**src/rtl/kairo_mif_arb.sv**
```systemverilog
// kairo_mif_arb: I/D port memory interface; IMEM shared round-robin between I and D, DMEM owned by D.
// Optional define KAIRO_MIF_ARB_EXCPT_EN raises I/D_MEM_EXCPT on unmapped accesses.
module kairo_mif_arb #(
    parameter  int unsigned AW          = 32,
    parameter  int unsigned DW          = 32,
    parameter  int unsigned RD_LAT      = 1,
    parameter  logic [3:0]  IMEM_REGION = 4'h0,
    parameter  logic [3:0]  DMEM_REGION = 4'h1,
    localparam int unsigned SW          = DW / 8
) (
    input  logic          CLK,
    input  logic          RST_N,
    input  logic          I_MEM_VALID,
    input  logic [AW-1:0] I_MEM_ADDR,
    input  logic [DW-1:0] I_MEM_WDATA,
    input  logic [SW-1:0] I_MEM_WSTB,
    output logic          I_MEM_READY,
    output logic [DW-1:0] I_MEM_RDATA,
    output logic          I_MEM_EXCPT,
    input  logic          D_MEM_VALID,
    input  logic [AW-1:0] D_MEM_ADDR,
    input  logic [DW-1:0] D_MEM_WDATA,
    input  logic [SW-1:0] D_MEM_WSTB,
    output logic          D_MEM_READY,
    output logic [DW-1:0] D_MEM_RDATA,
    output logic          D_MEM_EXCPT,
    output logic [AW-1:0] IMEM_ADR,
    output logic          IMEM_RE,
    output logic [SW-1:0] IMEM_WEB,
    output logic [DW-1:0] IMEM_WDIN,
    input  logic [DW-1:0] IMEM_RDOUT,
    output logic [AW-1:0] DMEM_ADR,
    output logic          DMEM_RE,
    output logic [SW-1:0] DMEM_WEB,
    output logic [DW-1:0] DMEM_WDIN,
    input  logic [DW-1:0] DMEM_RDOUT
);

    localparam int unsigned   CW     = 3;
    localparam logic [CW-1:0] LAT    = CW'(RD_LAT);
    localparam logic [CW-1:0] CNT_1  = CW'(1);
    localparam logic          PORT_I = 1'b0;
    localparam logic          PORT_D = 1'b1;

    typedef enum logic [1:0] {ST_IDLE, ST_BUSY, ST_RESP} state_t;
    typedef enum logic [1:0] {TGT_NONE, TGT_IMEM, TGT_DMEM} tgt_t;

    state_t          i_state_q, i_state_d, d_state_q, d_state_d;
    logic [CW-1:0]   i_cnt_q, i_cnt_d, d_cnt_q, d_cnt_d;
    tgt_t            i_tgt_q, i_tgt_d, d_tgt_q, d_tgt_d;
    logic            i_wr_q, i_wr_d, d_wr_q, d_wr_d;
    logic            i_ready_q, i_ready_d, d_ready_q, d_ready_d;
    logic [DW-1:0]   i_rdata_q, i_rdata_d, d_rdata_q, d_rdata_d;
    logic            last_q, last_d;

    logic            i_hit_imem, d_hit_imem, d_hit_dmem;
    logic            i_req_imem, d_req_imem, conflict;
    logic            i_gnt_imem, d_gnt_imem, d_gnt_dmem;
    logic            i_unm_issue, d_unm_issue, i_issue, d_issue;
    logic            i_idle_req, d_idle_req;

    // Read data comes only from the memory that owned the access; writes and unmapped return 0.
    function automatic logic [DW-1:0] rd_sel(input tgt_t tgt, input logic wr,
                                             input logic [DW-1:0] imem,
                                             input logic [DW-1:0] dmem);
        logic [DW-1:0] r;
        r = '0;
        if (!wr) begin
            if (tgt == TGT_IMEM)      r = imem;
            else if (tgt == TGT_DMEM) r = dmem;
        end
        return r;
    endfunction

    assign i_hit_imem = (I_MEM_ADDR[AW-1:AW-4] == IMEM_REGION);
    assign d_hit_imem = (D_MEM_ADDR[AW-1:AW-4] == IMEM_REGION);
    assign d_hit_dmem = (D_MEM_ADDR[AW-1:AW-4] == DMEM_REGION) && !d_hit_imem;

    // Requests are only recognised while out of reset so the SRAM pins stay quiet during reset.
    assign i_idle_req = RST_N && (i_state_q == ST_IDLE) && I_MEM_VALID;
    assign d_idle_req = RST_N && (d_state_q == ST_IDLE) && D_MEM_VALID;

    assign i_req_imem = i_idle_req && i_hit_imem;
    assign d_req_imem = d_idle_req && d_hit_imem;
    assign conflict   = i_req_imem && d_req_imem;

    // On conflict the port that did not win last time is granted; the loser retries next cycle.
    assign i_gnt_imem = i_req_imem && !(conflict && (last_q == PORT_I));
    assign d_gnt_imem = d_req_imem && !(conflict && (last_q == PORT_D));
    assign d_gnt_dmem = d_idle_req && d_hit_dmem;
    assign last_d     = conflict ? ~last_q : last_q;

    assign i_unm_issue = i_idle_req && !i_hit_imem;
    assign d_unm_issue = d_idle_req && !d_hit_imem && !d_hit_dmem;
    assign i_issue     = i_gnt_imem || i_unm_issue;
    assign d_issue     = d_gnt_imem || d_gnt_dmem || d_unm_issue;

    // I port next-state
    always_comb begin
        i_state_d = i_state_q;
        i_cnt_d   = i_cnt_q;
        i_tgt_d   = i_tgt_q;
        i_wr_d    = i_wr_q;
        i_ready_d = 1'b0;
        i_rdata_d = i_rdata_q;
        case (i_state_q)
            ST_IDLE: begin
                if (i_issue) begin
                    i_state_d = ST_BUSY;
                    i_cnt_d   = LAT;
                    i_tgt_d   = i_hit_imem ? TGT_IMEM : TGT_NONE;
                    i_wr_d    = |I_MEM_WSTB;
                end
            end
            ST_BUSY: begin
                if (i_cnt_q == CNT_1) begin
                    i_state_d = ST_RESP;
                    i_ready_d = 1'b1;
                    i_rdata_d = rd_sel(i_tgt_q, i_wr_q, IMEM_RDOUT, DMEM_RDOUT);
                end else begin
                    i_cnt_d = i_cnt_q - CNT_1;
                end
            end
            ST_RESP: i_state_d = ST_IDLE;
            default: i_state_d = ST_IDLE;
        endcase
    end

    // D port next-state
    always_comb begin
        d_state_d = d_state_q;
        d_cnt_d   = d_cnt_q;
        d_tgt_d   = d_tgt_q;
        d_wr_d    = d_wr_q;
        d_ready_d = 1'b0;
        d_rdata_d = d_rdata_q;
        case (d_state_q)
            ST_IDLE: begin
                if (d_issue) begin
                    d_state_d = ST_BUSY;
                    d_cnt_d   = LAT;
                    d_tgt_d   = d_hit_imem ? TGT_IMEM : (d_hit_dmem ? TGT_DMEM : TGT_NONE);
                    d_wr_d    = |D_MEM_WSTB;
                end
            end
            ST_BUSY: begin
                if (d_cnt_q == CNT_1) begin
                    d_state_d = ST_RESP;
                    d_ready_d = 1'b1;
                    d_rdata_d = rd_sel(d_tgt_q, d_wr_q, IMEM_RDOUT, DMEM_RDOUT);
                end else begin
                    d_cnt_d = d_cnt_q - CNT_1;
                end
            end
            ST_RESP: d_state_d = ST_IDLE;
            default: d_state_d = ST_IDLE;
        endcase
    end

    always_ff @(posedge CLK) begin
        if (!RST_N) begin
            i_state_q <= ST_IDLE;
            i_cnt_q   <= '0;
            i_tgt_q   <= TGT_NONE;
            i_wr_q    <= 1'b0;
            i_ready_q <= 1'b0;
            i_rdata_q <= '0;
            d_state_q <= ST_IDLE;
            d_cnt_q   <= '0;
            d_tgt_q   <= TGT_NONE;
            d_wr_q    <= 1'b0;
            d_ready_q <= 1'b0;
            d_rdata_q <= '0;
            last_q    <= PORT_I;
        end else begin
            i_state_q <= i_state_d;
            i_cnt_q   <= i_cnt_d;
            i_tgt_q   <= i_tgt_d;
            i_wr_q    <= i_wr_d;
            i_ready_q <= i_ready_d;
            i_rdata_q <= i_rdata_d;
            d_state_q <= d_state_d;
            d_cnt_q   <= d_cnt_d;
            d_tgt_q   <= d_tgt_d;
            d_wr_q    <= d_wr_d;
            d_ready_q <= d_ready_d;
            d_rdata_q <= d_rdata_d;
            last_q    <= last_d;
        end
    end

`ifdef KAIRO_MIF_ARB_EXCPT_EN
    logic i_excpt_q, d_excpt_q;

    // Exception flag pulses alongside READY for accesses that were decoded as unmapped.
    always_ff @(posedge CLK) begin
        if (!RST_N) begin
            i_excpt_q <= 1'b0;
            d_excpt_q <= 1'b0;
        end else begin
            i_excpt_q <= (i_state_q == ST_BUSY) && (i_cnt_q == CNT_1) && (i_tgt_q == TGT_NONE);
            d_excpt_q <= (d_state_q == ST_BUSY) && (d_cnt_q == CNT_1) && (d_tgt_q == TGT_NONE);
        end
    end

    assign I_MEM_EXCPT = i_excpt_q;
    assign D_MEM_EXCPT = d_excpt_q;
`else
    assign I_MEM_EXCPT = 1'b0;
    assign D_MEM_EXCPT = 1'b0;
`endif

    // IMEM pins: driven only in the grant cycle of whichever port owns IMEM this cycle.
    always_comb begin
        IMEM_ADR  = '0;
        IMEM_RE   = 1'b0;
        IMEM_WEB  = '0;
        IMEM_WDIN = '0;
        if (i_gnt_imem) begin
            IMEM_ADR  = I_MEM_ADDR;
            IMEM_RE   = (I_MEM_WSTB == '0);
            IMEM_WEB  = I_MEM_WSTB;
            IMEM_WDIN = I_MEM_WDATA;
        end else if (d_gnt_imem) begin
            IMEM_ADR  = D_MEM_ADDR;
            IMEM_RE   = (D_MEM_WSTB == '0);
            IMEM_WEB  = D_MEM_WSTB;
            IMEM_WDIN = D_MEM_WDATA;
        end
    end

    // DMEM pins: D is the only possible owner.
    always_comb begin
        DMEM_ADR  = '0;
        DMEM_RE   = 1'b0;
        DMEM_WEB  = '0;
        DMEM_WDIN = '0;
        if (d_gnt_dmem) begin
            DMEM_ADR  = D_MEM_ADDR;
            DMEM_RE   = (D_MEM_WSTB == '0);
            DMEM_WEB  = D_MEM_WSTB;
            DMEM_WDIN = D_MEM_WDATA;
        end
    end

    assign I_MEM_READY = i_ready_q;
    assign I_MEM_RDATA = i_rdata_q;
    assign D_MEM_READY = d_ready_q;
    assign D_MEM_RDATA = d_rdata_q;

endmodule
```
**config.mk**
```make
export PLATFORM = asap7
export DESIGN_NAME = kairo_mif_arb
export DESIGN_NICKNAME = d
export VERILOG_FILES = /design/src/rtl/kairo_mif_arb.sv
export SDC_FILE = /design/constraint.sdc
export NUM_CORES = 1
export LEC_CHECK = 0
export BUFFER_PORTS_ARGS = -buffer_cell BUFx2_ASAP7_75t_R
export CORE_ASPECT_RATIO = 1.4
export CORE_MARGIN = 1
export CORE_UTILIZATION = 41
export CORNER = WC
export DETAILED_ROUTE_END_ITERATION = 10
export GPL_ROUTABILITY_DRIVEN = 0
export PLACE_DENSITY = 0.77
export SETUP_SLACK_MARGIN = 5.0
export SYNTH_ARGS = -nofsm -noshare
export SYNTH_HDL_FRONTEND = slang
export SYNTH_SLANG_ARGS = --single-unit
```
**constraint.sdc**
```tcl
# times in ps, capacitances in fF
create_clock -name CLK -period 400 [get_ports CLK]
set_clock_uncertainty 5 [all_clocks]
set_input_delay 60 -clock CLK [delete_from_list [all_inputs] [get_ports CLK]]
set_output_delay 60 -clock CLK [all_outputs]
set_load 2 [all_outputs]
```
# Yosys cells after proc, flatten, opt, wreduce, memory -nomap -nowiden
# Cells that the tools add are included.
[word_totals]
ff_bits = 83
output_inout_bits = 206
[classes]
addsub = 2
mux = 35
n_eq_ne = 15
n_reduce_logical = 44
bitwise_logic = 1
[op_table]
columns = ["cell", "count"]
rows = [
  ["$mux 32", 12],
  ["$logic_and 1x1->1", 16],
  ["$logic_not 4->1", 4],
  ["$reduce_and 2->1", 8],
  ["$mux 2", 6],
  ["$mux 3", 4],
  ["$mux 4", 3],
  ["$ne 2x2->1 const B", 6],
  ["$pmux 3 s2", 2],
  ["$eq 2x1->1 const B", 4],
  ["$pmux 2 s2", 2],
  ["$reduce_or 4->1", 2],
  ["$eq 3x1->1 const B", 2],
  ["$mux 1", 6],
  ["$reduce_and 3->1", 2],
  ["$sub 3x1->3 const B", 2],
  ["$logic_not 1->1", 5],
  ["$eq 2x2->1 const B", 2],
  ["$eq 4x1->1 const B", 1],
  ["$logic_not 2->1", 2],
  ["$reduce_bool 2->1", 2],
  ["$logic_or 1x1->1", 3],
  ["$not 1->1", 1],
]

# Longest topological paths before layout
# Gate-level depths: netlist of run 1.
[depth]
word_depth = 12
ltp_mapped = 7
ltp_nobuf = 4

# Worst setup path before layout of run 1
# No wires, ideal clock.
[synth_timing]
path_kind = "register -> output"
from = "reg d_state_q[0]"
to = "out IMEM_WDIN[4]"
path_stages_with_launch = 8
t_arrival_ps = 394.3
required_time_ps = 335.0
setup_slack_ps = -59.3
path_buffers = 3
path_cell_list = "DFFHQNx1 > AND4x2 > AND3x4 > AOI21x1 > BUFx5 > BUFx6f > AO32x1 > BUFx2"
[synth_between]
elab_chain_len = 10
word_cells_on_any_way = 13
classes_between = "mux (2); reduce/logical (11)"
[synth_lines]
columns = ["item", "line", "text"]
rows = [
  ["from (decl)", "48", "state_t i_state_q, i_state_d, d_state_q, d_state_d;"],
  ["from (signal assigned)", "182", "d_state_q <= d_state_d;"],
  ["$logic_not 2->1 *", "81", "assign d_idle_req = RST_N && (d_state_q == ST_IDLE) && D_MEM_VALID;"],
  ["$logic_and 1x1->1 * (2 in series)", "81", ""],
  ["$logic_and 1x1->1 *", "84", "assign d_req_imem = d_idle_req && d_hit_imem;"],
  ["$logic_and 1x1->1", "85", "assign conflict = i_req_imem && d_req_imem;"],
  ["$logic_and 1x1->1", "89", "assign d_gnt_imem = d_req_imem && !(conflict && (last_q == PORT_D));"],
  ["$logic_not 1->1", "89", ""],
  ["$logic_and 1x1->1", "89", ""],
  ["$mux 32", "224", "end else if (d_gnt_imem) begin"],
  ["$mux 32 *", "219", "if (i_gnt_imem) begin"],
  ["to (decl)", "30", "output logic [DW-1:0] IMEM_WDIN,"],
]
# Mark *: on every way between the ends. The rest lies on a longest branch, timed or not.

# Worst setup path after layout of run 1
[layout_timing]
from = "reg d_state_q[1]"
to = "out IMEM_ADR[0]"
[layout_between]
elab_chain_len = 10
word_cells_on_any_way = 13
classes_between = "mux (2); reduce/logical (11)"
[layout_lines]
columns = ["item", "line", "text"]
rows = [
  ["$logic_not 2->1 *", "81", ""],
  ["$logic_and 1x1->1 * (2 in series)", "81", ""],
  ["$logic_and 1x1->1 *", "84", ""],
  ["$logic_and 1x1->1", "85", ""],
  ["$logic_and 1x1->1", "89", ""],
  ["$logic_not 1->1", "89", ""],
  ["$logic_and 1x1->1", "89", ""],
  ["$mux 32", "224", ""],
  ["$mux 32 *", "219", ""],
  ["to (decl)", "27", "output logic [AW-1:0] IMEM_ADR,"],
]
# Marks and branches as above.

==> flow_metrics.py, run 1 <==
metrics = {
    "run_status": {
        "status": "finished with violations",
        "failed_checks": "negative setup slack",
    },
    "layout": {
        "multi_input_area_sq_um": 44.80,
        "regArea_sq_um": 23.93,
        "layout_commonest_cell": "BUFx2",
        "final_cells": 1209,
        "layout_common_cells": "345 x BUFx2, 82 x INVx1, 81 x DFFHQNx1",
        "fin_util_pct": 63.36,
        "nets": 1286,
        "final_layout_size_suffix_gt1_share_pct": 61.64,
        "fill_cells": 933,
        "n_antenna_cell": 0,
        "syn_to_final_growth_pct": 51.71,
    },
    "sta": {
        "tightest_slew_ps": 206.4,
        "final-max-slew-violation-count": 0,
        "min_period_over_period_pct": 134.1,
        "max_freq_mhz": 1865,
        "hold_viol_final": 0,
        "holdWs_ps": 15.41,
        "rsz0062_at_grt": "true",
        "period_minus_slack_ps": 536.2,
        "worst_slack_ps": -136.2,
        "setup_viol": 131,
        "maxSlewHeadroom_pct": 35.48,
    },
    "worst_setup_path": {
        "max_stage_delay_ps": 88,
        "cp_max_fo": 39,
        "worst_ep_arrival_time_ps": 471,
        "path_class": "flop to output port",
        "start_kind": "flop",
        "endpoint_kind": "output port",
        "crit_slowest_cell": "DFFHQNx1",
        "required_ps": 335,
        "worstPathCellList": "AND4x2, AND3x4, AOI21x1, BUFx10, AO32x1, BUFx3",
    },
    "place": {
        "port-buffer-count": 400,
        "post-place-ws_ps": -59.72,
        "hpwl_um": 2073,
        "dp.cells": 1146,
    },
    "routing": {
        "wl_m4_um": 497,
        "drc_errors": 0,
        "drt_iter0_drc": 147,
        "firstDrtPassIters": 6,
        "antenna_left": 0,
        "vias_per_cell": 7.019,
        "m3WireLength_um": 1296,
        "wl_m2_um": 887,
        "routedWlPerCell_um": 2.401,
        "wl_um": 2903,
        "via_count": 8486,
    },
    "power_and_ir_drop": {
        "power.density_nw_per_um2": 3427,
        "leakagePower_nw": 2427,
        "ir_drop_uv": 1997,
    },
    "logic_synthesis": {
        "synth.cell_area_sq_um": 81.34,
        "async_flop_share_pct": 0,
        "synth.yosys.seq_area_share_pct": 29.40,
        "synth_comb_area_leader": "compound AO/OA/AOI/OAI gates",
        "synth-main-ff-cell": "DFFHQNx1",
        "synth_fa_ha_area_share_pct": 0,
        "synth.avg_cell_area_sq_um": 0.1154,
        "synth-simple-area-share_pct": 22.91,
        "synth_seq_cells": 82,
        "synth_compound_area_share_pct": 27.23,
        "synthCells": 705,
        "synth_cell_types": 32,
        "yosys_warnings": 1,
        "synth_xor_area_share_pct": 0,
    },
    "clock_network": {
        "htree_num_levels": 3,
        "cts_root_buf": "BUFx4",
        "cts_tree": "built",
        "clock-sinks": 82,
        "cts_buffers": 9,
        "clock_latency_ps": 94,
        "cts.clk_slew.worst_paths_ps": 44,
        "clk_path_buf_depth": 2,
    },
    "floorplan": {
        "die_x_um": 13.90,
        "fp-row-count": 61,
        "dieArea_sq_um": 259.5,
        "coreArea_sq_um": 194.8,
        "ios": 410,
        "initial_core_util_pct": 41.76,
        "die_y_um": 18.67,
    },
    "global_route": {
        "overflow": 0,
        "grt_pass1_vias": 7896,
        "grt_util_all_layers_pct": 12.39,
        "grt_max_degree": 66,
        "grt_pass1_wl_um": 4096,
    },
    "job": {
        "drv_cap": 0,
    },
    "min_path": {
        "hold_path.class": "primary input to flop",
    },
}
-- layout make-up --
type | count | share of cell area [%]
sequential | 82 | 19.39
timing repair buffer | 497 | 36.33
tap | 122 | 2.883
clock buffer | 11 | 1.193
inverter | 84 | 3.001
clock inverter | 5 | 0.5789
tie | 9 | 0.3190
multi-input combinational | 399 | 36.31
-- state kept, by name, indices dropped and copies added, names as in the netlist, 2 cells and up --
signal	flops
i_cnt_q	3
I_MEM_RDATA	32
d_cnt_q	3
i_state_q	2
d_state_q	2
d_tgt_q	2
D_MEM_RDATA	32
-- where the power goes --
group          internal, mW  leakage, nW  switching, mW  total [mW]
clock network        0.0614         35.2         0.0733       0.135
registers             0.195          209        0.00186       0.197
logic                0.0474         2180         0.0411      0.0907
-- cells by family (layout without fill, tap and decap cells) --
logic type,Yosys count,count (layout)
simple gates,206,207
buf+inv,224,597
compound gates,192,192
flops,82,82
other cells,1,9
-- Yosys cell counts (2+ instances only) --
library cell  number  share of area [%]
INVx1             84                4.5
DFFHQNx1          82                 29
AND2x2            72                7.7
BUFx2             71                6.4
AND3x1            67                7.2
AO32x1            66                9.5
BUFx3             57                6.1
OA211x2           37                5.3
OA21x2            37                4.6
NOR2x1            34                3.7
AO22x1            32                5.2
NAND2x1           11                1.2
AO21x1             9               0.97
BUFx12f            9                2.9
AOI21x1            8                1.1
OR4x1              6               0.75
AND4x1             3               0.38
OR3x1              3               0.32
AND5x1             2               0.29
BUFx6f             2               0.36
OAI21x1            2               0.29
-- worst max-delay path: cells and delay by family, from the launching register on --
family,cells,cell delay [ps]
simple gates,2,105
flops,1,88
compound gates,2,82
buf+inv,2,86
-- per-layer routing --
metal  track usage (%)  vias to the layer above  share of wire (%)
M1                   -                     3141                  -
M2               23.61                     4243                 31
M3               23.62                      905                 45
M4               8.365                      197                 17
M5               5.762                        0                7.6
M6                   0                        0                  0
M7                   0                        -                  0
-- worst paths after layout --
path,start,slack [ps],cells after the start,end
hold reg to reg,i_tgt_q[0],79,1,i_tgt_q[0]
setup reg to reg,d_state_q[1],13,6,D_MEM_RDATA[5]
setup / recovery,d_state_q[1],-136,6,IMEM_ADR[0]
hold / removal,IMEM_RDOUT[26],15,3,I_MEM_RDATA[26]
-- stage by stage --
step	power, mW	setup TNS [ps]	area [sq um]
6_report	0.4229	-15136	123.4
5_1_grt	0.4332	-16711	123.4
4_1_cts	0.4218	-14710	120.2
3_5_place_dp	0.2842	-4760	106.0
3_3_place_gp	0.2836	-4640	106.0
2_1_floorplan	0.2473	-2579	81.97
-- timing repair --
action / CTS / global route
hold buffers: 32 / 0
endpoints found under the setup margin: 131 / 135
resized for setup: 225 / 73
setup buffers: 7 / 2
pin swaps: 21 / 21
endpoints found under the hold margin: 32 / 0
cloned: 7 / 1
(Power assumes the default switching activity.)
==> inputs of run 2 (changes only) <==
--- a/config.mk
+++ b/config.mk
@@ -13,6 +13,7 @@
 export DETAILED_ROUTE_END_ITERATION = 10
 export GPL_ROUTABILITY_DRIVEN = 0
 export PLACE_DENSITY = 0.77
+export REMOVE_ABC_BUFFERS = 1
 export SETUP_SLACK_MARGIN = 5.0
 export SYNTH_ARGS = -nofsm -noshare
 export SYNTH_HDL_FRONTEND = slang
==> run 2 against run 1 <==
The flow still finishes with violations (negative setup slack). Critical path depth is 1 higher. Flip-flop and latch count stayed put. Final cell count hardly changed. Fmax is essentially flat. Register-to-register slack better by 3 ps. Sequential share of layout area is 0.20 points lower. Via count rose by 0.66%. Critical endpoint is now IMEM_ADR[26]. Non-clock buffer count is 1 lower. Largest power group unchanged. Clock power is 6% higher. Worst setup slack better by 0.11 ps. Routed wire length rose by 8.6%. Total power grew 2.5%.
==> flow_metrics.py, run 2 (synthesis gave the netlist of run 1 again) <==
metrics = {
    "run_status": {
        "status": "finished with violations",
        "failed_checks": "negative setup slack",
    },
    "sta": {
        "worst_slack_ps": -136.1,
        "tightest_slew_ps": 206.6,
        "fin_setup_tns_ps": -15473,
        "setup_viol": 131,
        "rsz0062_at_grt": "true",
        "max_freq_mhz": 1865,
        "final-max-slew-violation-count": 0,
        "period_minus_slack_ps": 536.1,
        "hold_viol_final": 0,
        "min_period_over_period_pct": 134.0,
        "maxSlewHeadroom_pct": 35.44,
    },
    "floorplan": {
        "initial_core_util_pct": 41.76,
        "fp-row-count": 61,
        "dieArea_sq_um": 259.5,
        "ios": 410,
        "die_y_um": 18.67,
        "die_x_um": 13.90,
        "coreArea_sq_um": 194.8,
    },
    "clock_network": {
        "clk_path_buf_depth": 2,
        "htree_num_levels": 3,
        "cts.clk_slew.worst_paths_ps": 51,
        "cts_buffers": 9,
        "clock_latency_ps": 96,
        "clock-sinks": 82,
        "cts_tree": "built",
        "cts_root_buf": "BUFx4",
    },
    "routing": {
        "drt_iter0_drc": 191,
        "routedWlPerCell_um": 2.609,
        "antenna_left": 0,
        "wl_um": 3152,
        "vias_per_cell": 7.071,
        "firstDrtPassIters": 4,
        "drc_errors": 0,
        "via_count": 8542,
    },
    "place": {
        "placed_cell_area_sq_um": 105.5,
        "post-place-ws_ps": -69.37,
        "port-buffer-count": 400,
        "hpwl_um": 2285,
    },
    "layout": {
        "n_antenna_cell": 0,
        "final_layout_size_suffix_gt1_share_pct": 61.79,
        "layout_common_cells": "334 x BUFx2, 82 x INVx1, 80 x DFFHQNx1",
        "multi_input_area_sq_um": 44.82,
        "fin_util_pct": 64.05,
        "layout_commonest_cell": "BUFx2",
        "fill_cells": 903,
        "syn_to_final_growth_pct": 53.36,
        "regArea_sq_um": 23.94,
        "nets": 1285,
        "final_cell_area_sq_um": 124.7,
    },
    "global_route": {
        "grt_pass1_wl_um": 4261,
        "overflow": 0,
        "top_usage_layer": "M2",
        "grt_max_degree": 66,
        "grt_util_m3_pct": 23.35,
        "grtUsagem2_pct": 25.78,
        "grt_util_m4_pct": 11.03,
        "grt_pass1_vias": 7872,
        "grt_util_all_layers_pct": 13.04,
    },
    "worst_setup_path": {
        "start_kind": "flop",
        "required_ps": 335,
        "path_class": "flop to output port",
        "max_stage_delay_ps": 89,
        "worstPathCellList": "AND4x2, AND3x4, AOI21x1, BUFx6f, BUFx12f, AO32x1, BUFx3",
        "crit_slowest_cell": "DFFHQNx1",
        "endpoint_kind": "output port",
        "cp_max_fo": 11,
        "worst_ep_arrival_time_ps": 471,
    },
    "min_path": {
        "hold_path.class": "primary input to flop",
    },
    "power_and_ir_drop": {
        "p_total_uw": 433.5,
        "power.density_nw_per_um2": 3475,
        "leakagePower_nw": 2481,
        "ir_drop_uv": 1666,
    },
    "job": {
        "drv_cap": 0,
    },
}
[run 2: changes by cell type in the layout (fill, tap and decap cells not counted), moves of 2 or more]
cell     delta
INVx5       -2
BUFx12f     +4
BUFx3       +6
BUFx2      -11
BUFx6f      -2
INVx6       +2
[run 2: repair_timing]
| action | 4_1_cts | 5_1_grt |
|---|---|---|
| setup endpoints to repair | 131 | 149 |
| endpoints found under the hold margin | 32 | 0 |
| gates cloned | 2 | 10 |
| hold buffers | 32 | 0 |
| resized for setup | 106 | 216 |
| setup buffers | 1 | 7 |
| pin swaps | 0 | 18 |
[run 2: final cells by class]
| class | instances | share of cell area (%) |
|---|---|---|
| well taps | 122 | 2.852 |
| inverters | 84 | 2.969 |
| flip-flops and latches | 82 | 19.19 |
| clock inverters | 6 | 1.075 |
| multi-input cells | 399 | 35.93 |
| tie cells | 9 | 0.3156 |
| clock buffers | 10 | 1.087 |
| repair buffers | 496 | 36.58 |
[run 2: per-stage QoR]
| stage | hold WS (ps) | std cells |
|---|---|---|
| CTS | 10.27 | 1192 |
| detailed placement | 83.38 | 1141 |
| finish | 9.981 | 1208 |
| floorplan | 59.97 | 573 |
| global placement | 80.31 | 1141 |
| global route | 5.648 | 1208 |
[run 2: per-layer routing]
metal | vias to the layer above | share of wire [%] | wire, um
M7 | - | 0 | 0
M5 | 12 | 5.6 | 178
M2 | 4300 | 31 | 991
M1 | 3139 | - | -
M4 | 188 | 20 | 632
M6 | 8 | 0 | 0
M3 | 895 | 43 | 1348
[run 2: path summary, 6_finish.rpt]
path                     endpoint  cells past startpoint  slack, ps      startpoint
setup / recovery     IMEM_ADR[26]                      7       -136    d_state_q[1]
hold / removal    I_MEM_RDATA[21]                      3         10  IMEM_RDOUT[21]
setup reg to reg   I_MEM_RDATA[3]                      6         16    i_state_q[0]
hold reg to reg        i_tgt_q[0]                      1         82      i_tgt_q[0]
[run 2: worst max-delay path, delay by kind of cell (launching register included)]
family / cells / cell delay (ps)
AOI/OAI and AO/OA: 2 / 73
buffers and inverters: 3 / 105
DFF: 1 / 89
and+or+nand+nor: 2 / 104
[run 2: power breakdown]
group / switching [mW] / internal [mW]
sequential: 0.00184 / 0.195
clock: 0.0815 / 0.0618
combinational: 0.0426 / 0.0480
==> inputs of run 3 (changes only) <==
--- a/config.mk
+++ b/config.mk
@@ -5,6 +5,7 @@
 export SDC_FILE = /design/constraint.sdc
 export NUM_CORES = 1
 export LEC_CHECK = 0
+export ABC_AREA = 0
 export BUFFER_PORTS_ARGS = -buffer_cell BUFx2_ASAP7_75t_R
 export CORE_ASPECT_RATIO = 1.4
 export CORE_MARGIN = 1
@@ -18,3 +19,4 @@
 export SYNTH_ARGS = -nofsm -noshare
 export SYNTH_HDL_FRONTEND = slang
 export SYNTH_SLANG_ARGS = --single-unit
+export TNS_END_PERCENT = 10
==> run 3 against run 2 <==
The flow still finishes with violations (negative setup slack). Final cell count shrank 1.6%. Die area is the same. Worst hold slack gained 1.1 ps. Core utilization shrank 6.5 points. Non-clock buffer count shrank 18. Flip-flop and latch count is the same. Fmax shrank 1.2%. Clock power is essentially flat. Largest cell class is now multi-input gates.
==> flow_metrics.py, run 3 (synthesis gave the netlist of run 1 again) <==
metrics = {
    "sta": {
        "holdWs_ps": 11.10,
        "fin_setup_tns_ps": -13401,
        "tightest_slew_ps": 209.2,
        "worst_slack_ps": -142.7,
        "maxSlewHeadroom_pct": 34.62,
        "setup_viol": 131,
        "period_minus_slack_ps": 542.7,
        "rsz0062_at_grt": "true",
        "min_period_over_period_pct": 135.7,
        "max_freq_mhz": 1843,
        "final-max-slew-violation-count": 0,
        "hold_viol_final": 0,
    },
    "floorplan": {
        "initial_core_util_pct": 41.76,
        "die_y_um": 18.67,
        "fp-row-count": 61,
        "die_x_um": 13.90,
        "dieArea_sq_um": 259.5,
        "coreArea_sq_um": 194.8,
        "ios": 410,
    },
    "layout": {
        "final_layout_size_suffix_gt1_share_pct": 61.11,
        "n_antenna_cell": 0,
        "final_cell_area_sq_um": 112.1,
        "layout_commonest_cell": "BUFx2",
        "syn_to_final_growth_pct": 37.84,
        "multi_input_area_sq_um": 40.91,
        "layout_common_cells": "402 x BUFx2, 82 x INVx1, 80 x DFFHQNx1",
        "fin_util_pct": 57.56,
        "final_cells": 1189,
        "nets": 1266,
        "fill_cells": 1013,
        "regArea_sq_um": 23.94,
    },
    "worst_setup_path": {
        "cpLargestDelayFamily": "simple AND/OR/NAND/NOR gates",
        "max_stage_delay_ps": 92,
        "critPathBufInv": 1,
        "reg2reg_to": "I_MEM_RDATA[3]",
        "crit_slowest_cell": "DFFHQNx1",
        "worst_ep_arrival_time_ps": 478,
        "start_kind": "flop",
        "endpoint_kind": "output port",
        "path_class": "flop to output port",
        "reg2reg_from": "i_cnt_q[2]",
        "cp.depth": 5,
        "r2r_slack_ps": 18,
        "required_ps": 335,
        "worstPathCellList": "NAND2x1, OR3x2, OR2x6, AO32x1, BUFx3",
        "rr_worst_depth": 5,
        "cp_max_fo": 65,
    },
    "routing": {
        "via_count": 8179,
        "vias_per_cell": 6.879,
        "drc_errors": 0,
        "wl_um": 2865,
        "antenna_left": 0,
        "drt_iter0_drc": 169,
        "routedWlPerCell_um": 2.410,
        "firstDrtPassIters": 4,
    },
    "clock_network": {
        "htree_num_levels": 3,
        "cts_tree": "built",
        "clock-sinks": 82,
        "clk_path_buf_depth": 2,
        "clock_latency_ps": 97,
        "cts_buffers": 9,
        "cts.clk_slew.worst_paths_ps": 50,
        "cts_setup_buffers": 0,
        "cts_root_buf": "BUFx4",
    },
    "run_status": {
        "status": "finished with violations",
        "failed_checks": "negative setup slack",
    },
    "place": {
        "hpwl_um": 2285,
        "placed_cell_area_sq_um": 105.5,
        "port-buffer-count": 400,
        "post-place-ws_ps": -69.37,
        "dp.cells": 1141,
    },
    "min_path": {
        "worstHoldPathCells": 3,
        "hold_path.class": "primary input to flop",
        "holdCritStartpoint": "IMEM_RDOUT[21]",
        "hold_end": "I_MEM_RDATA[21]",
    },
    "power_and_ir_drop": {
        "p_total_uw": 426.1,
        "ir_drop_uv": 1995,
        "power.density_nw_per_um2": 3801,
        "leakagePower_nw": 1859,
    },
    "global_route": {
        "grt_pass1_vias": 7813,
        "grt_util_all_layers_pct": 12.90,
        "overflow": 0,
        "grt_pass1_wl_um": 4219,
        "grt_max_degree": 66,
    },
    "job": {
        "drv_cap": 0,
    },
}
-- run 3: worst max-delay path by stage --
stage	from	end
after CTS	d_state_q[1]	IMEM_ADR[16]
final	i_state_q[1]	IMEM_WDIN[10]
after global routing	d_state_q[1]	IMEM_ADR[16]
after detailed placement	I_MEM_ADDR[31]	IMEM_WDIN[0]
after floorplan	d_cnt_q[0]	D_MEM_RDATA[11]
after global placement	I_MEM_ADDR[31]	IMEM_WDIN[10]
-- run 3: layout make-up --
type | instances | share of cell area (%)
Sequential cell | 82 | 21.35
Tap cell | 122 | 3.173
Tie cell | 9 | 0.3511
Clock buffer | 10 | 1.209
Inverter | 84 | 3.303
Multi-Input combinational cell | 398 | 36.49
Clock inverter | 6 | 1.196
Timing Repair Buffer | 478 | 32.93
-- run 3: layer usage --
layer	wire, um	global-route usage (%)
M7	0	0
M6	0	0
M5	183	4.648
M4	586	11.00
M3	1174	22.91
M2	920	25.70
-- run 3: worst register-to-register path: cells and delay by family (launching register included) --
kind                   cells  stage delay (ps)
and+or+nand+nor            3              163
buffers and inverters      1               41
DFF                        1               90
AOI/OAI and AO/OA          1               62
-- run 3: repair_timing --
| action | CTS | global route |
|---|---|---|
| hold buffers | 32 | 0 |
| endpoints found under the hold margin | 32 | 0 |
| setup endpoints to repair | 131 | 149 |
| pin swaps | 4 | 26 |
| gates resized for setup | 19 | 56 |
-- run 3: report_power, final --
part	leakage (nW)	switching, mW	internal [mW]
Sequential	209	0.00183	0.195
Clock	38.2	0.0817	0.0618
Combinational	1610	0.0392	0.0444
Total	1860	0.123	0.302
